The PDK used here is IHP SG13G2 with a modified .lib file: the timing, capacitance and power values were changed, while the .lef, .gds and wire RC files are unchanged. All results below are for the modified .lib, and differ from what the original PDK gives.

$ cat src/rtl/alu_seq_pkg.sv
// Shared opcode and state encodings for the handshaked ALU.
package alu_seq_pkg;

    localparam logic [3:0] OP_ADD  = 4'd0;
    localparam logic [3:0] OP_SUB  = 4'd1;
    localparam logic [3:0] OP_XOR  = 4'd2;
    localparam logic [3:0] OP_SLT  = 4'd3;
    localparam logic [3:0] OP_AND  = 4'd4;
    localparam logic [3:0] OP_NAND = 4'd5;
    localparam logic [3:0] OP_NOR  = 4'd6;
    localparam logic [3:0] OP_OR   = 4'd7;
    localparam logic [3:0] OP_MUL  = 4'd8;

    typedef enum logic [1:0] {
        IDLE = 2'd0,
        MUL  = 2'd1,
        DONE = 2'd2
    } state_t;

endpackage

$ cat src/rtl/alu_seq_comb.sv
// Combinational WIDTH-bit datapath for the eight single-cycle ALU operations.
module alu_seq_comb
    import alu_seq_pkg::*;
#(
    parameter int WIDTH = 32
) (
    input  logic [WIDTH-1:0] a,
    input  logic [WIDTH-1:0] b,
    input  logic [2:0]       op,
    output logic [WIDTH-1:0] result,
    output logic             carryout,
    output logic             overflow
);

    logic             sub;
    logic [WIDTH-1:0] bb;
    logic [WIDTH-1:0] low;
    logic [1:0]       msb;
    logic [WIDTH-1:0] sum;
    logic             ovf;

    // Split the adder at the MSB so carry[WIDTH-1] is visible for overflow.
    always_comb begin
        sub = ({1'b0, op} == OP_SUB) || ({1'b0, op} == OP_SLT);
        bb  = sub ? ~b : b;
        low = {1'b0, a[WIDTH-2:0]} + {1'b0, bb[WIDTH-2:0]} + {{(WIDTH-1){1'b0}}, sub};
        msb = {1'b0, a[WIDTH-1]} + {1'b0, bb[WIDTH-1]} + {1'b0, low[WIDTH-1]};
        sum = {msb[0], low[WIDTH-2:0]};
        ovf = msb[1] ^ low[WIDTH-1];
    end

    always_comb begin
        result   = sum;
        carryout = 1'b0;
        overflow = 1'b0;
        case ({1'b0, op})
            OP_ADD, OP_SUB: begin
                result   = sum;
                carryout = msb[1];
                overflow = ovf;
            end
            OP_XOR:  result = a ^ b;
            OP_SLT:  result = {{(WIDTH-1){1'b0}}, msb[0] ^ ovf};
            OP_AND:  result = a & b;
            OP_NAND: result = ~(a & b);
            OP_NOR:  result = ~(a | b);
            OP_OR:   result = a | b;
            default: result = sum;
        endcase
    end

endmodule

$ cat src/rtl/alu_seq.sv
// Handshaked ALU: registered result/flags with valid/ready on both sides.
// Define ALU_SEQ_MUL_EN to build the iterative shift-add multiplier (op 8).
//
// state | meaning
// IDLE  | accepting ops; holds single-cycle results in the output register
// MUL   | shift-add iterations in progress, input stalled
// DONE  | multiply result pending until downstream takes it
module alu_seq
    import alu_seq_pkg::*;
#(
    parameter int WIDTH = 32
) (
    input  logic             clk,
    input  logic             reset,
    input  logic             in_valid,
    output logic             in_ready,
    input  logic [3:0]       op,
    input  logic [WIDTH-1:0] a,
    input  logic [WIDTH-1:0] b,
    output logic             out_valid,
    input  logic             out_ready,
    output logic [WIDTH-1:0] result,
    output logic             carryout,
    output logic             overflow,
    output logic             zero,
    output logic             err
);

    state_t           state;
    state_t           state_nxt;
    logic             accept;
    logic             is_mul;
    logic             is_illegal;
    logic             mul_last;

    logic [WIDTH-1:0] c_result;
    logic             c_carry;
    logic             c_ovf;
    logic [WIDTH-1:0] s_result;
    logic             s_carry;
    logic             s_ovf;

    alu_seq_comb #(.WIDTH(WIDTH)) u_comb (
        .a        (a),
        .b        (b),
        .op       (op[2:0]),
        .result   (c_result),
        .carryout (c_carry),
        .overflow (c_ovf)
    );

`ifdef ALU_SEQ_MUL_EN
    localparam int CW = $clog2(WIDTH + 1);

    logic [CW-1:0]      mul_cnt;
    logic [2*WIDTH-1:0] mul_acc;
    logic [WIDTH-1:0]   mul_mcand;
    logic [WIDTH-1:0]   mul_mplier;
    logic [WIDTH:0]     mul_sum;

    assign is_mul   = (op == OP_MUL);
    assign mul_last = (state == MUL) && (mul_cnt == CW'(WIDTH));
    assign mul_sum  = {1'b0, mul_acc[2*WIDTH-1:WIDTH]}
                    + {1'b0, (mul_mplier[0] ? mul_mcand : {WIDTH{1'b0}})};

    // Right-shifting accumulator: the product settles after WIDTH steps.
    always_ff @(posedge clk) begin
        if (reset) begin
            mul_cnt    <= '0;
            mul_acc    <= '0;
            mul_mcand  <= '0;
            mul_mplier <= '0;
        end else if (accept && is_mul) begin
            mul_cnt    <= '0;
            mul_acc    <= '0;
            mul_mcand  <= a;
            mul_mplier <= b;
        end else if (state == MUL && !mul_last) begin
            mul_acc    <= {mul_sum, mul_acc[WIDTH-1:1]};
            mul_mplier <= mul_mplier >> 1;
            mul_cnt    <= mul_cnt + CW'(1);
        end
    end
`else
    assign is_mul   = 1'b0;
    assign mul_last = 1'b0;
`endif

    assign is_illegal = (op > OP_OR) && !is_mul;

    always_ff @(posedge clk) begin
        if (reset) begin
            state <= IDLE;
        end else begin
            state <= state_nxt;
        end
    end

    always_comb begin
        state_nxt = state;
        case (state)
            IDLE:    if (accept && is_mul) state_nxt = MUL;
            MUL:     if (mul_last) state_nxt = DONE;
            DONE:    if (out_ready) state_nxt = IDLE;
            default: state_nxt = IDLE;
        endcase
    end

    always_comb begin
        in_ready = (state == IDLE) && (!out_valid || out_ready);
        accept   = in_valid && in_ready;
    end

    always_comb begin
        s_result = c_result;
        s_carry  = c_carry;
        s_ovf    = c_ovf;
        if (is_illegal) begin
            s_result = '0;
            s_carry  = 1'b0;
            s_ovf    = 1'b0;
        end
    end

    // Accepting always retires any pending beat, so out_valid can be rewritten.
    always_ff @(posedge clk) begin
        if (reset) begin
            out_valid <= 1'b0;
            result    <= '0;
            carryout  <= 1'b0;
            overflow  <= 1'b0;
            zero      <= 1'b0;
            err       <= 1'b0;
        end else if (accept && !is_mul) begin
            out_valid <= 1'b1;
            result    <= s_result;
            carryout  <= s_carry;
            overflow  <= s_ovf;
            zero      <= (s_result == '0);
            err       <= is_illegal;
        end else if (accept) begin
            out_valid <= 1'b0;
`ifdef ALU_SEQ_MUL_EN
        end else if (mul_last) begin
            out_valid <= 1'b1;
            result    <= mul_acc[WIDTH-1:0];
            carryout  <= 1'b0;
            overflow  <= |mul_acc[2*WIDTH-1:WIDTH];
            zero      <= (mul_acc[WIDTH-1:0] == '0);
            err       <= 1'b0;
`endif
        end else if (out_valid && out_ready) begin
            out_valid <= 1'b0;
        end
    end

endmodule

$ cat config.mk
export PLATFORM = ihp-sg13g2
export DESIGN_NAME = alu_seq
export DESIGN_NICKNAME = d
export VERILOG_FILES = /design/src/rtl/alu_seq_pkg.sv /design/src/rtl/alu_seq_comb.sv /design/src/rtl/alu_seq.sv
export SDC_FILE = /design/constraint.sdc
export NUM_CORES = 1
export LEC_CHECK = 0
export BUFFER_PORTS_ARGS = -buffer_cell sg13g2_buf_2
export CORE_MARGIN = 20
export CORE_UTILIZATION = 40
export CTS_BUF_LIST = sg13g2_buf_16
export DETAILED_ROUTE_END_ITERATION = 8
export HOLD_SLACK_MARGIN = 0.03
export LIB_FILES = /design/modified/sg13g2_stdcell_typ_1p20V_25C.lib
export PLACE_DENSITY = 0.62
export SYNTH_ARGS = -nofsm -noshare
export SYNTH_HDL_FRONTEND = slang
export SYNTH_HIERARCHICAL = 1
export SYNTH_SLANG_ARGS = --single-unit
$ cat constraint.sdc
create_clock -name clk -period 15.3 [get_ports clk]
set_input_delay 3.825 -clock clk [delete_from_list [all_inputs] [get_ports clk]]
set_output_delay 3.825 -clock clk [all_outputs]
set_load 0.02 [all_outputs]
$ cat ihp-sg13g2_excerpts/config.mk
# From ihp-sg13g2/config.mk (excerpt)
# The design's config.mk overrides what is set with ?=.
export DONT_USE_CELLS += \
sg13g2_lgcp_1 \
sg13g2_sighold \
sg13g2_slgcp_1 \
sg13g2_dfrbp_2
export IO_PLACER_V ?= Metal2
export IO_PLACER_H ?= Metal3
export MIN_ROUTING_LAYER    ?= Metal2
export MAX_ROUTING_LAYER    ?= Metal5
$ cat ihp-sg13g2_excerpts/tech.lef
# From ihp-sg13g2/lef/sg13g2_tech.lef (excerpt)
LAYER Metal1
  TYPE ROUTING ;
  DIRECTION HORIZONTAL ;
  PITCH 0.42 ;
  WIDTH 0.16 ;
END Metal1
LAYER Metal2
  TYPE ROUTING ;
  DIRECTION VERTICAL ;
  PITCH 0.48 ;
  WIDTH 0.20 ;
END Metal2
LAYER Metal3
  TYPE ROUTING ;
  DIRECTION HORIZONTAL ;
  PITCH 0.42 ;
  WIDTH 0.20 ;
END Metal3
LAYER Metal4
  TYPE ROUTING ;
  DIRECTION VERTICAL ;
  PITCH 0.48 ;
  WIDTH 0.20 ;
END Metal4
LAYER Metal5
  TYPE ROUTING ;
  DIRECTION HORIZONTAL ;
  PITCH 0.42 ;
  WIDTH 0.20 ;
END Metal5
# From ihp-sg13g2/lef/sg13g2_stdcell.lef (excerpt)
SITE CoreSite
  CLASS CORE ;
  SIZE 0.48 BY 3.78 ;
END CoreSite
$ cat ihp-sg13g2_excerpts/setRC.tcl
# From ihp-sg13g2/setRC.tcl (excerpt)
# Resistance in kohm and capacitance in pF, per um of wire. Final timing uses extracted values instead.
set_layer_rc -layer Metal2 -resistance 2.53519E-03 -capacitance 1.69121E-04
set_layer_rc -layer Metal3 -resistance 1.54329E-03 -capacitance 1.82832E-04
set_layer_rc -layer Metal4 -resistance 6.31424E-04 -capacitance 1.66454E-04
set_layer_rc -layer Metal5 -resistance 6.84051E-04 -capacitance 8.57431E-05
set_wire_rc -signal -resistance 2.07259E-03 -capacitance 1.73072E-04
set_wire_rc -clock -resistance 2.48603E-03 -capacitance 1.44812E-04
$ cat ihp-sg13g2_excerpts/modified/cells.lib
/* modified .lib: these are not the original PDK's values */
/* Excerpt of the modified library that the flow read. Cells: for some kinds of gate, the type with
   the most instances after synthesis. It also covers part of the worst setup path after layout.
   Delay tables are given for some arcs of that path, cut to the rows and columns near its slews and
   loads. Where several tables fit an arc's edges, the slowest sets its delay; tables that set no
   delay on this path are left out. The other tables are samples, cut to their first index points.
   Other cells, attributes and tables are omitted. */
/* /design/modified/sg13g2_stdcell_typ_1p20V_25C.lib (modified) */
library (sg13g2_stdcell_typ_1p20V_25C) {
  delay_model : table_lookup;
  capacitive_load_unit (1,pf);
  leakage_power_unit : "1pW";
  time_unit : "1ns";
  voltage_unit : "1V";
  nom_voltage : 1.2;
  power_lut_template (POWER_7x7ds1) {
    variable_1 : input_transition_time;
    variable_2 : total_output_net_capacitance;
  }
  lu_table_template (TIMING_DELAY_7x7ds1) {
    variable_1 : input_net_transition;
    variable_2 : total_output_net_capacitance;
  }
  power_lut_template (passive_POWER_7x1ds1) {
    variable_1 : input_transition_time;
  }
  cell (sg13g2_a21oi_1) {
    area : 9.072;
    cell_leakage_power : 69.831;
    pin (Y) {
      direction : "output";
      function : "!((A1*A2)+B1)";
      internal_power () {
        related_pin : "B1";
        rise_power (POWER_7x7ds1) {
          index_1 ("0.0186, 0.0966");
          index_2 ("0.001, 0.0234");
          values ( \
            "0.00412294, 0.00494555", \
            "0.00401366, 0.00448802" \
          );
        }
      }
    }
    pin (A1) {
      direction : "input";
      capacitance : 0.00364684;
    }
    pin (A2) {
      direction : "input";
      capacitance : 0.00368988;
    }
    pin (B1) {
      direction : "input";
      capacitance : 0.00348273;
    }
  }
  cell (sg13g2_a22oi_1) {
    area : 10.8486;
    pin (Y) {
      direction : "output";
      function : "!((A1*A2)+(B1*B2))";
      timing () {
        related_pin : "A2";
        timing_sense : negative_unate;
        timing_type : combinational;
        when : "(A1 * B1)";
        cell_rise (TIMING_DELAY_7x7ds1) {
          index_1 ("0.0186, 0.0966, 0.174, 0.3294");
          index_2 ("0.039, 0.0648");
          values ( \
            "0.304173, 0.464774", \
            "0.341254, 0.501638", \
            "0.372601, 0.533231", \
            "0.432499, 0.596241" \
          );
        }
      }
    }
    pin (A1) {
      direction : "input";
      capacitance : 0.00375537;
    }
    pin (A2) {
      direction : "input";
      capacitance : 0.00374578;
    }
    pin (B1) {
      direction : "input";
      capacitance : 0.00367582;
    }
    pin (B2) {
      direction : "input";
      capacitance : 0.00364862;
    }
  }
  cell (sg13g2_and2_1) {
    area : 9.072;
    cell_leakage_power : 66.0528;
    pin (X) {
      direction : "output";
      function : "(A*B)";
    }
    pin (A) {
      direction : "input";
      capacitance : 0.00310192;
    }
    pin (B) {
      direction : "input";
      capacitance : 0.00309407;
    }
  }
  cell (sg13g2_and4_2) {
    area : 16.3296;
    pin (X) {
      direction : "output";
      function : "(A*B*C*D)";
      timing () {
        related_pin : "C";
        timing_sense : positive_unate;
        timing_type : combinational;
        cell_rise (TIMING_DELAY_7x7ds1) {
          index_1 ("0.0186, 0.0966, 0.174");
          index_2 ("0.001, 0.0468");
          values ( \
            "0.191999, 0.307488", \
            "0.225931, 0.342271", \
            "0.253341, 0.371027" \
          );
        }
      }
    }
    pin (A) {
      direction : "input";
      capacitance : 0.00289588;
    }
    pin (B) {
      direction : "input";
      capacitance : 0.00304095;
    }
    pin (C) {
      direction : "input";
      capacitance : 0.00303828;
    }
    pin (D) {
      direction : "input";
      capacitance : 0.00304646;
    }
  }
  cell (sg13g2_buf_1) {
    area : 7.2576;
    cell_leakage_power : 65.087;
    pin (X) {
      direction : "output";
      function : "A";
    }
    pin (A) {
      direction : "input";
      capacitance : 0.00210495;
    }
  }
  cell (sg13g2_buf_2) {
    area : 9.072;
    pin (X) {
      direction : "output";
      function : "A";
      timing () {
        related_pin : "A";
        timing_sense : positive_unate;
        timing_type : combinational;
        cell_rise (TIMING_DELAY_7x7ds1) {
          index_1 ("0.0186, 0.0966");
          index_2 ("0.001, 0.0468, 0.078");
          values ( \
            "0.067282, 0.151442, 0.20396", \
            "0.11221, 0.197668, 0.250128" \
          );
        }
      }
    }
    pin (A) {
      direction : "input";
      capacitance : 0.00243591;
    }
  }
  cell (sg13g2_dfrbpq_1) {
    area : 48.9888;
    cell_leakage_power : 316.52;
    pin (Q) {
      direction : "output";
      function : "IQ";
      timing () {
        related_pin : "CLK";
        timing_sense : non_unate;
        timing_type : rising_edge;
        cell_rise (TIMING_DELAY_7x7ds1) {
          index_1 ("0.0186, 0.0966");
          index_2 ("0.001, 0.0234");
          values ( \
            "0.204769, 0.290238", \
            "0.253987, 0.34021" \
          );
        }
      }
    }
    pin (CLK) {
      direction : "input";
      capacitance : 0.0026035;
      internal_power () {
        rise_power (passive_POWER_7x1ds1) {
          index_1 ("0.0186, 0.0966");
          values ( \
            "0.0170121, 0.0164172" \
          );
        }
      }
    }
    pin (D) {
      direction : "input";
      capacitance : 0.00133444;
    }
    pin (RESET_B) {
      direction : "input";
      capacitance : 0.00478146;
    }
    ff (IQ,IQN) {
      clear : "RESET_B'";
      clocked_on : "CLK";
      next_state : "D";
    }
  }
  cell (sg13g2_inv_1) {
    area : 5.4432;
    cell_leakage_power : 54.1828;
    pin (Y) {
      direction : "output";
      function : "!(A)";
      timing () {
        related_pin : "A";
        timing_sense : negative_unate;
        timing_type : combinational;
        cell_rise (TIMING_DELAY_7x7ds1) {
          index_1 ("0.0186, 0.0966");
          index_2 ("0.001, 0.0234");
          values ( \
            "0.0224155, 0.0925376", \
            "0.0434184, 0.138843" \
          );
        }
      }
    }
    pin (A) {
      direction : "input";
      capacitance : 0.0029248;
    }
  }
  cell (sg13g2_mux4_1) {
    area : 38.1024;
    cell_leakage_power : 316.183;
    pin (X) {
      direction : "output";
      function : "(A0*(!S0*!S1))+(A1*(S0*!S1))+(A2*(!S0*S1))+(A3*(S0*S1))";
      timing () {
        related_pin : "A0";
        timing_sense : positive_unate;
        timing_type : combinational;
        cell_rise (TIMING_DELAY_7x7ds1) {
          index_1 ("0.0186, 0.0966");
          index_2 ("0.001, 0.0234, 0.039");
          values ( \
            "0.202115, 0.319247, 0.385349", \
            "0.250556, 0.367887, 0.434013" \
          );
        }
      }
    }
    pin (A0) {
      direction : "input";
      capacitance : 0.00353365;
    }
    pin (A1) {
      direction : "input";
      capacitance : 0.00350487;
    }
    pin (A2) {
      direction : "input";
      capacitance : 0.00353193;
    }
    pin (A3) {
      direction : "input";
      capacitance : 0.00361037;
    }
    pin (S0) {
      direction : "input";
      capacitance : 0.010476;
    }
    pin (S1) {
      direction : "input";
      capacitance : 0.00637292;
    }
  }
  cell (sg13g2_nand2_1) {
    area : 7.2576;
    cell_leakage_power : 47.9349;
    pin (Y) {
      direction : "output";
      function : "!(A*B)";
    }
    pin (A) {
      direction : "input";
      capacitance : 0.00308795;
    }
    pin (B) {
      direction : "input";
      capacitance : 0.00318659;
    }
  }
  cell (sg13g2_nand4_1) {
    area : 10.8864;
    pin (Y) {
      direction : "output";
      function : "!(A*B*C*D)";
      timing () {
        related_pin : "C";
        timing_sense : negative_unate;
        timing_type : combinational;
        cell_rise (TIMING_DELAY_7x7ds1) {
          index_1 ("0.0966, 0.174, 0.3294");
          index_2 ("0.001, 0.0234, 0.039");
          values ( \
            "0.0737466, 0.161415, 0.2121", \
            "0.0944036, 0.202201, 0.257681", \
            "0.121989, 0.26693, 0.335204" \
          );
        }
      }
    }
    pin (A) {
      direction : "input";
      capacitance : 0.003072;
    }
    pin (B) {
      direction : "input";
      capacitance : 0.00322106;
    }
    pin (C) {
      direction : "input";
      capacitance : 0.0032411;
    }
    pin (D) {
      direction : "input";
      capacitance : 0.00320929;
    }
  }
  cell (sg13g2_nor2_1) {
    area : 7.2576;
    cell_leakage_power : 54.7295;
    pin (Y) {
      direction : "output";
      function : "!(A+B)";
    }
    pin (A) {
      direction : "input";
      capacitance : 0.00407451;
    }
    pin (B) {
      direction : "input";
      capacitance : 0.00391154;
    }
  }
  cell (sg13g2_nor4_1) {
    area : 10.8864;
    pin (Y) {
      direction : "output";
      function : "!(A+B+C+D)";
      timing () {
        related_pin : "D";
        timing_sense : negative_unate;
        timing_type : combinational;
        cell_fall (TIMING_DELAY_7x7ds1) {
          index_1 ("0.0966, 0.174, 0.3294");
          index_2 ("0.001, 0.0234");
          values ( \
            "0.0767142, 0.1853", \
            "0.0971178, 0.238159", \
            "0.122516, 0.317474" \
          );
        }
      }
    }
    pin (A) {
      direction : "input";
      capacitance : 0.00400224;
    }
    pin (B) {
      direction : "input";
      capacitance : 0.00402402;
    }
    pin (C) {
      direction : "input";
      capacitance : 0.00398292;
    }
    pin (D) {
      direction : "input";
      capacitance : 0.00379567;
    }
  }
  cell (sg13g2_o21ai_1) {
    area : 9.072;
    cell_leakage_power : 60.7872;
    pin (Y) {
      direction : "output";
      function : "!((A1+A2)*B1)";
      timing () {
        related_pin : "A1";
        timing_sense : negative_unate;
        timing_type : combinational;
        cell_rise (TIMING_DELAY_7x7ds1) {
          index_1 ("0.0186, 0.0966");
          index_2 ("0.001, 0.0234, 0.039");
          values ( \
            "0.0715204, 0.239281, 0.354153", \
            "0.102023, 0.273954, 0.389129" \
          );
        }
      }
      internal_power () {
        related_pin : "B1";
        rise_power (POWER_7x7ds1) {
          index_1 ("0.0186, 0.0966, 0.174");
          index_2 ("0.001, 0.0234");
          values ( \
            "0.00243386, 0.00317192", \
            "0.00221345, 0.00283272", \
            "0.00242654, 0.00262483" \
          );
        }
      }
    }
    pin (A1) {
      direction : "input";
      capacitance : 0.00445045;
    }
    pin (A2) {
      direction : "input";
      capacitance : 0.00440959;
    }
    pin (B1) {
      direction : "input";
      capacitance : 0.00423671;
    }
  }
  cell (sg13g2_or2_1) {
    area : 9.072;
    cell_leakage_power : 117.193;
    pin (X) {
      direction : "output";
      function : "(A+B)";
    }
    pin (A) {
      direction : "input";
      capacitance : 0.00234531;
    }
    pin (B) {
      direction : "input";
      capacitance : 0.00218226;
    }
  }
  cell (sg13g2_or4_1) {
    area : 14.5152;
    pin (X) {
      direction : "output";
      function : "(A+B+C+D)";
      timing () {
        related_pin : "A";
        timing_sense : positive_unate;
        timing_type : combinational;
        cell_rise (TIMING_DELAY_7x7ds1) {
          index_1 ("0.174, 0.3294, 0.6408");
          index_2 ("0.001, 0.0234, 0.039");
          values ( \
            "0.21481, 0.323017, 0.390396", \
            "0.282461, 0.394517, 0.46199", \
            "0.379703, 0.501268, 0.567723" \
          );
        }
      }
    }
    pin (A) {
      direction : "input";
      capacitance : 0.00245846;
    }
    pin (B) {
      direction : "input";
      capacitance : 0.00237229;
    }
    pin (C) {
      direction : "input";
      capacitance : 0.00234117;
    }
    pin (D) {
      direction : "input";
      capacitance : 0.00226318;
    }
  }
  cell (sg13g2_tiehi) {
    area : 7.2576;
    cell_leakage_power : 56.9048;
    pin (L_HI) {
      direction : "output";
      function : "1";
    }
  }
  cell (sg13g2_xnor2_1) {
    area : 14.5152;
    cell_leakage_power : 118.808;
    pin (Y) {
      direction : "output";
      function : "!(A^B)";
      timing () {
        related_pin : "B";
        timing_sense : non_unate;
        timing_type : combinational;
        cell_fall (TIMING_DELAY_7x7ds1) {
          index_1 ("0.0966, 0.174, 0.3294, 0.6408");
          index_2 ("0.001, 0.0234");
          values ( \
            "0.0763096, 0.196131", \
            "0.0941549, 0.231291", \
            "0.117183, 0.289313", \
            "0.144179, 0.379272" \
          );
        }
      }
    }
    pin (A) {
      direction : "input";
      capacitance : 0.00736454;
    }
    pin (B) {
      direction : "input";
      capacitance : 0.00666569;
    }
  }
}
Results with the modified .lib:
# [Word-level counts from Yosys, hierarchy flattened]
# Cells that the tools add are included.
[totals] output_inout_bits=38 ff_bits=39 wordCells=55
[classes] n_eq_ne=10 reduce_logical=13 bitwise_logic=9 mux=11 n_addsub=4 magnitude_cmp=1
[ops] cell="$pmux W32 S7" count=1
[ops] cell="$not A32 Y32" count=3
[ops] cell="$mux W32" count=2
[ops] cell="$add A31 B31 Y32" count=1
[ops] cell="$add A32 B1 Y32" count=1
[ops] cell="$and A32 B32 Y32" count=1
[ops] cell="$logic_not A32 Y1" count=1
[ops] cell="$or A32 B32 Y32" count=1
[ops] cell="$xor A32 B32 Y32" count=1
[ops] cell="$eq A3 B3 Y1 const B" count=4
[ops] cell="$eq A3 B2 Y1 const B" count=2
[ops] cell="$mux W1" count=6
[ops] cell="$gt A4 B3 Y1 const B" count=1
[ops] cell="$pmux W2 S2" count=1
[ops] cell="$reduce_or A2 Y1" count=2
[ops] cell="$eq A3 B1 Y1 const B" count=1
[ops] cell="$logic_and A1 B1 Y1" count=3
[ops] cell="$logic_not A3 Y1" count=1
[ops] cell="$add A1 B1 Y2" count=1
[ops] cell="$add A2 B1 Y2" count=1
[ops] cell="$eq A2 B1 Y1 const B" count=1
[ops] cell="$eq A2 B2 Y1 const B" count=1
[ops] cell="$logic_not A2 Y1" count=1
[ops] cell="$logic_or A1 B1 Y1" count=2
[ops] cell="7 further kinds" count=8

# [Depth between registers and ports, before layout]
[depth] depth_word=11 mapped_depth=26 mapped_depth_nobuf=19

# [Cells and area by module]
# Netlist, hierarchy kept.
[by_module_without_submodules] module="alu_seq_comb" cells_per_inst=1325 instances=1 area_each_um2=12976.8
[by_module_without_submodules] module="alu_seq" cells_per_inst=178 instances=1 area_each_um2=3322.2

# [Least setup slack after synthesis]
# Ideal clock, no wire load.
[synth_path] kind="input -> output" start="input port out_ready" end="output port in_ready" path_buffers=0 cell_stages=1 slack_ns=7.448 arrival_ns=4.027 path_cell_list="nand2b_1"
[synth_via] elab_chain_cells=2
[synth_lines] item="from (decl)" line_no="alu_seq.sv:21" text="input logic out_ready,"
[synth_lines] item="$logic_or A1 B1 Y1" line_no="alu_seq.sv:110" text="in_ready = (state == IDLE) && (!out_valid || out_ready);"
[synth_lines] item="$logic_and A1 B1 Y1" line_no="alu_seq.sv:110"
[synth_lines] item="to (decl)" line_no="alu_seq.sv:16" text="output logic in_ready,"
# No other way between the ends.

# [Worst setup path in the final report]
[layout_path] start="input port op[0]" end="register zero"
[layout_via] word_cells_on_any_way=21
[layout_lines] item="from (decl)" line_no="alu_seq.sv:17" text="input logic [3:0] op,"
[layout_lines] item="$eq A3 B1 Y1 / $eq A3 B2 Y1 (equally long branches)" line_no="alu_seq_comb.sv:24, alu_seq_comb.sv:36"
[layout_lines] item="$logic_or A1 B1 Y1" line_no="alu_seq_comb.sv:24" text="sub = ({1'b0, op} == OP_SUB) || ({1'b0, op} == OP_SLT);"
[layout_lines] item="$mux W32" line_no="alu_seq_comb.sv:25" text="bb = sub ? ~b : b;"
[layout_lines] item="$add A31 B31 Y32" line_no="alu_seq_comb.sv:26" text="low = {1'b0, a[WIDTH-2:0]} + {1'b0, bb[WIDTH-2:0]} + {{(WIDTH-1){1'b0}}, sub};"
[layout_lines] item="$add A32 B1 Y32" line_no="alu_seq_comb.sv:26"
[layout_lines] item="$add A2 B1 Y2" line_no="alu_seq_comb.sv:27" text="msb = {1'b0, a[WIDTH-1]} + {1'b0, bb[WIDTH-1]} + {1'b0, low[WIDTH-1]};"
[layout_lines] item="$pmux W32 S7 (*)" line_no="alu_seq_comb.sv:36" text="case ({1'b0, op})"
[layout_lines] item="net c_result[31]" line_no="alu_seq.sv:36" text="logic [WIDTH-1:0] c_result;"
[layout_lines] item="$mux W32 (*)" line_no="alu_seq.sv:118" text="if (is_illegal) begin"
[layout_lines] item="$logic_not A32 Y1 (*)" line_no="alu_seq.sv:139" text="zero <= (s_result == '0);"
[layout_lines] item="to (signal assigned)" line_no="alu_seq.sv:139"
[layout_lines] item="to (decl)" line_no="alu_seq.sv:25" text="output logic zero,"
# The timed path passes the listed nets; every way through them passes the cells marked *.
# A chain may end at the register's enable or synchronous reset.

# [Use of the excerpt's cells after synthesis]
[synth_cells_by_type] lib_cell="o21ai_1" count=206 area_um2=1868.8
[synth_cells_by_type] lib_cell="a21oi_1" count=186 area_um2=1687.4
[synth_cells_by_type] lib_cell="nand2_1" count=179 area_um2=1299.1
[synth_cells_by_type] lib_cell="nor2_1" count=158 area_um2=1146.7
[synth_cells_by_type] lib_cell="buf_1" count=139 area_um2=1008.8
[synth_cells_by_type] lib_cell="xnor2_1" count=64 area_um2=929.0
[synth_cells_by_type] lib_cell="inv_1" count=55 area_um2=299.4
[synth_cells_by_type] lib_cell="a22oi_1" count=43 area_um2=466.5
[synth_cells_by_type] lib_cell="dfrbpq_1" count=37 area_um2=1812.6
[synth_cells_by_type] lib_cell="and2_1" count=33 area_um2=299.4
[synth_cells_by_type] lib_cell="buf_2" count=26 area_um2=235.9
[synth_cells_by_type] lib_cell="mux4_1" count=21 area_um2=800.2
[synth_cells_by_type] lib_cell="nand4_1" count=16 area_um2=174.2
[synth_cells_by_type] lib_cell="or2_1" count=15 area_um2=136.1
[synth_cells_by_type] lib_cell="nor4_1" count=7 area_um2=76.2
[synth_cells_by_type] lib_cell="or4_1" count=4 area_um2=58.1
[synth_cells_by_type] lib_cell="and4_2" count=1 area_um2=16.3
[synth_cells_by_type] lib_cell="tiehi" count=1 area_um2=7.3
[synth_cells_by_type] lib_cell="types not in the excerpt (20)" count=312 area_um2=3977.2
[synth_cells_by_type] lib_cell="total" count=1503 area_um2=16298.9

# [Cell delays on the worst setup path of the routed design]
# With extracted wires. A load is pins plus wire; the timer also models wire resistance, so a delay can differ from the table's value at that load.
[layout_path_start] kind="input -> register" input_arrival_ns=3.8250
[layout_arcs] lib_cell="buf_2" pins="A to X" edge_in_out="rise to rise" wire_delay_in_ns=0.0000 input_slew_ns=0.0001 fanout=2 load_cap_pF=0.0109 cell_delay_ns=0.0746 t_out_ns=3.8997
[layout_arcs] lib_cell="nor2b_2" pins="B_N to Y" edge_in_out="rise to rise" wire_delay_in_ns=0.0002 input_slew_ns=0.0386 fanout=7 load_cap_pF=0.0440 cell_delay_ns=0.3231 t_out_ns=4.2229
[layout_arcs] lib_cell="buf_1" pins="A to X" edge_in_out="rise to rise" wire_delay_in_ns=0.0004 input_slew_ns=0.2918 fanout=8 load_cap_pF=0.0495 cell_delay_ns=0.3203 t_out_ns=4.5436
[layout_arcs] lib_cell="buf_1" pins="A to X" edge_in_out="rise to rise" wire_delay_in_ns=0.0006 input_slew_ns=0.2485 fanout=8 load_cap_pF=0.0446 cell_delay_ns=0.2939 t_out_ns=4.8382
[layout_arcs] lib_cell="buf_1" pins="A to X" edge_in_out="rise to rise" wire_delay_in_ns=0.0003 input_slew_ns=0.2245 fanout=7 load_cap_pF=0.0441 cell_delay_ns=0.2864 t_out_ns=5.1248
[layout_arcs] lib_cell="xnor2_1" pins="B to Y" edge_in_out="rise to fall" wire_delay_in_ns=0.0003 input_slew_ns=0.2220 fanout=3 load_cap_pF=0.0166 cell_delay_ns=0.2039 t_out_ns=5.3291
[layout_arcs] lib_cell="nor2_1" pins="B to Y" edge_in_out="fall to rise" wire_delay_in_ns=0.0001 input_slew_ns=0.1456 fanout=1 load_cap_pF=0.0046 cell_delay_ns=0.1375 t_out_ns=5.4667
[layout_arcs] lib_cell="nor4_1" pins="D to Y" edge_in_out="rise to fall" wire_delay_in_ns=0.0000 input_slew_ns=0.1145 fanout=1 load_cap_pF=0.0043 cell_delay_ns=0.0983 t_out_ns=5.5651
[layout_arcs] lib_cell="or3_1" pins="A to X" edge_in_out="fall to fall" wire_delay_in_ns=0.0000 input_slew_ns=0.1194 fanout=2 load_cap_pF=0.0167 cell_delay_ns=0.3339 t_out_ns=5.8990
[layout_arcs] lib_cell="a22oi_1" pins="A2 to Y" edge_in_out="fall to rise" wire_delay_in_ns=0.0004 input_slew_ns=0.1168 fanout=8 load_cap_pF=0.0485 cell_delay_ns=0.4077 t_out_ns=6.3071
[layout_arcs] lib_cell="a21oi_1" pins="A1 to Y" edge_in_out="rise to fall" wire_delay_in_ns=0.0010 input_slew_ns=0.4649 fanout=4 load_cap_pF=0.0184 cell_delay_ns=0.2904 t_out_ns=6.5984
[layout_arcs] lib_cell="nand4_1" pins="C to Y" edge_in_out="fall to rise" wire_delay_in_ns=0.0002 input_slew_ns=0.2218 fanout=1 load_cap_pF=0.0039 cell_delay_ns=0.1184 t_out_ns=6.7170
[layout_arcs] lib_cell="and4_2" pins="C to X" edge_in_out="rise to rise" wire_delay_in_ns=0.0000 input_slew_ns=0.0858 fanout=3 load_cap_pF=0.0136 cell_delay_ns=0.2532 t_out_ns=6.9703
[layout_arcs] lib_cell="a22oi_1" pins="A2 to Y" edge_in_out="rise to fall" wire_delay_in_ns=0.0001 input_slew_ns=0.0711 fanout=4 load_cap_pF=0.0179 cell_delay_ns=0.1556 t_out_ns=7.1260
[layout_arcs] lib_cell="nor4_1" pins="A to Y" edge_in_out="fall to rise" wire_delay_in_ns=0.0001 input_slew_ns=0.1494 fanout=2 load_cap_pF=0.0124 cell_delay_ns=0.4343 t_out_ns=7.5604
[layout_arcs] lib_cell="or4_1" pins="A to X" edge_in_out="rise to rise" wire_delay_in_ns=0.0001 input_slew_ns=0.4097 fanout=4 load_cap_pF=0.0245 cell_delay_ns=0.4264 t_out_ns=7.9869
[layout_arcs] lib_cell="nand2_1" pins="B to Y" edge_in_out="rise to fall" wire_delay_in_ns=0.0005 input_slew_ns=0.1681 fanout=1 load_cap_pF=0.0061 cell_delay_ns=0.1146 t_out_ns=8.1020
[layout_arcs] lib_cell="nand4_1" pins="B to Y" edge_in_out="fall to rise" wire_delay_in_ns=0.0001 input_slew_ns=0.0797 fanout=1 load_cap_pF=0.0037 cell_delay_ns=0.0716 t_out_ns=8.1736
[layout_arcs] lib_cell="nand4_1" pins="D to Y" edge_in_out="rise to fall" wire_delay_in_ns=0.0000 input_slew_ns=0.0672 fanout=2 load_cap_pF=0.0235 cell_delay_ns=0.3183 t_out_ns=8.4920
[layout_arcs] lib_cell="nor4_2" pins="B to Y" edge_in_out="fall to rise" wire_delay_in_ns=0.0005 input_slew_ns=0.3192 fanout=1 load_cap_pF=0.0037 cell_delay_ns=0.2804 t_out_ns=8.7729
[layout_arcs] lib_cell="nand4_1" pins="D to Y" edge_in_out="rise to fall" wire_delay_in_ns=0.0000 input_slew_ns=0.1769 fanout=1 load_cap_pF=0.0049 cell_delay_ns=0.1819 t_out_ns=8.9548
[layout_arcs] lib_cell="or2_1" pins="A to X" edge_in_out="fall to fall" wire_delay_in_ns=0.0000 input_slew_ns=0.1408 fanout=1 load_cap_pF=0.0056 cell_delay_ns=0.2257 t_out_ns=9.1806
[layout_arcs] lib_cell="a221oi_1" pins="B1 to Y" edge_in_out="fall to rise" wire_delay_in_ns=0.0001 input_slew_ns=0.0563 fanout=1 load_cap_pF=0.0018 cell_delay_ns=0.1248 t_out_ns=9.3054
[layout_path_end] arrival_ns=9.3054 required_time_ns=15.3107 slack_ns=6.0052

Results with the modified .lib:
==> run summary <==
Maximum VDD drop: 1.54 mV
First-pass GRT wire length: 66900 um
Number of remaining DRC errors: 0
Synth top area share: 11.5%
Max-fanout violation count: 0
Tmin final: 9.29 ns
Fin area: 17600 um^2
Max Cap Violations: 0
Dominant delay contributor by cell family on the critical path: simple AND/OR/NAND/NOR gates
P_leak: 1320 nW
Post-Route Utilization: 44.5%
Final GP Congestion: 0.513
CTS sink count: 37
Number of buffers and inverters on the critical path: 4
Clock Latency Late Sink: 0.19 ns
Crit-path max FO: 8
Ys flop type: dfrbpq_1
Sum Neg Setup Slack: 0 ns
Via count: 10800
H-tree depth: 3
Remaining global-route overflow: 0
Fin crit share: 60.8%
Initial Util: 41.1%
FF+latch count, synth: 37
ANT nets after route: 0
Vias in the first global route: 10400
Post-Syn Instances: 1503
Fin. Hold Viols: 0
Post-CTS setup buffers: 0
Worst rel slew slack: 69.2%
Crit path required time: 15.31 ns
Mean post-synth cell area: 10.8 um^2
CP endpoint kind: flop
Core area: 39600 um^2
Ant diodes: 0
Overall power: 0.651 mW
Commonest non-fill, non-tap cell in the layout: o21ai_1
Finished Layout Cells: 1659
Slowest cell on the critical path: nor4_1
Skew final: 0.00126 ns
Yosys cell types: 38
Startpoint types: input port
Area Growth Syn to Fin: 8.15%
Cell Area, Synth: 16300 um^2
First-pass DRT Iterations: 5
Routed wire length per instance: 25.8 um
Setup violations, final: 0
Die Width: 242 um
Largest area contributor in the netlist: o21ai_1
Cts hold-fix bufs: 0
Vias per inst: 6.49
DRT iter0 DRCs: 691
Row cnt: 52
Placed cells: 1647
Post-Route WL: 42800 um
Fmax: 108 MHz
Crit path cell chain: buf_2 -> nor2b_2 -> buf_1 -> buf_1 -> buf_1 -> xnor2_1 -> nor2_1 -> nor4_1 -> or3_1 -> a22oi_1 -> a21oi_1 -> nand4_1 -> and4_2 -> a22oi_1 -> nor4_1 -> or4_1 -> nand2_1 -> nand4_1 -> nand4_1 -> nor4_2 -> nand4_1 -> or2_1 -> a221oi_1
RSZ-0062 raised after global routing: no
Clk buf depth: 2
CTS Root Cell: buf_16
Area contributors post-synth: o21ai_1 11%, dfrbpq_1 11%, a21oi_1 10%, nand2_1 8.0%, nor2_1 7.0%
Number of antenna violations at the first check in global routing: 0
Yosys warning count: 4
Most frequent cells in the layout: 206 x o21ai_1, 186 x a21oi_1, 185 x buf_1
Crit path top cell by count: nand4_1
# resized after CTS: 0
Slew @ Worst Pin: 0.771 ns
Cts bufs inserted: 9
Sequential-to-total area share from yosys stat: 11.1%
Chip height: 242 um
I/O pin count: 110
Well Taps: 0
I/O Buffers: 109
Clock slew at reported path FFs: 0.03 ns
Post-DP HPWL: 35400 um
Share of layout cells above drive strength 1: 8.20%
Max incr delay on CP: 0.43 ns
CTS tree: built
Final nets: 1730
CP arrival: 9.31 ns
Post-DP Area: 17200 um^2
Crit path kind: input port to flop
Pwr/cell area: 36.9 nW/um^2
Run status: complete, no violations
Global Route Usage Sum: 9.42%
Min-Delay Path Class: flop to flop
Die area: 58500 um^2
Final Max Slew Viols: 0
Largest net degree at the start of global routing: 9
[routing by layer]
| metal | routed length, um | GRT usage, % |
|---|---|---|
| Metal4 | 1600 | 0.0149 |
| Metal5 | 29 | 0 |
| Metal3 | 20300 | 16.0 |
| Metal2 | 20900 | 22.4 |
[worst reg2reg max path, delay by kind of cell (launching register included)]
family | cells | stage delay [ns]
buffers and inverters | 3 | 0.68
AND/OR/NAND/NOR | 3 | 0.45
flip-flops | 1 | 0.22
AO/OA/AOI/OAI | 1 | 0.10
[area by class of cell]
type / instances / area [um^2]
Sequential cell: 37 / 1810
Tie cell: 37 / 269
Timing Repair Buffer: 294 / 2330
Clock buffer: 9 / 408
Clock inverter: 3 / 16.3
Multi-Input combinational cell: 1222 / 12500
Inverter: 57 / 318
Fill cell: 2599 / 22000
[stage by stage]
step,hold WS [ns],setup slack [ns]
2_1_floorplan,0.431,7.45
3_3_place_gp,0.361,6.03
3_5_place_dp,0.370,5.92
4_1_cts,0.379,6.12
5_1_grt,0.390,5.48
6_report,0.372,6.01
[registers in the layout (all words and copies together), names as in the netlist]
name       count
out_valid      1
result        32
overflow       1
carryout       1
err            1
zero           1
[final timing paths]
path,start,endpoint,slack (ns),cells past startpoint
worst max register to register,out_valid$_SDFFE_PP0P_,result[6]$_SDFFE_PP0P_,13.67,7
worst min register to register,result[0]$_SDFFE_PP0P_,result[0]$_SDFFE_PP0P_,0.37,2
worst max-delay path,op[0],zero$_SDFFE_PP0P_,6.01,23
worst min-delay path,result[0]$_SDFFE_PP0P_,result[0]$_SDFFE_PP0P_,0.37,2
[cell usage after synthesis (all sizes together) (12+ instances only)]
cell type and instances:
o21ai 206, a21oi 188, buf 186, nand2 179
nor2 158, xnor2 64, inv 57, a221oi 44
a22oi 43, nand3 43, nor3 41, nand3b 40
dfrbpq 37, and2 33, nand2b 25, mux4 21
nor2b 20, a21o 19, mux2 18, nor4 18
nand4 16, or2 15, xor2 12
[logic make-up (layout without fill, tap and decap cells)]
group	after synthesis	after routing	synth area share, %
xor gates and xnor gates	76	76	6.77
DFF	37	37	11.1
and+or+nand+nor	607	607	32.6
AOI/OAI and AO/OA	500	500	30.3
muxes	39	39	6.91
buffers and inverters	243	363	12.3
other	1	37	0.0445
[power breakdown]
part | switching [mW] | internal (mW)
Combinational | 0.148 | 0.113
Clock | 0.0313 | 0.145
Sequential | 0.00149 | 0.211
Note: power is estimated with default switching activity, not from simulation.
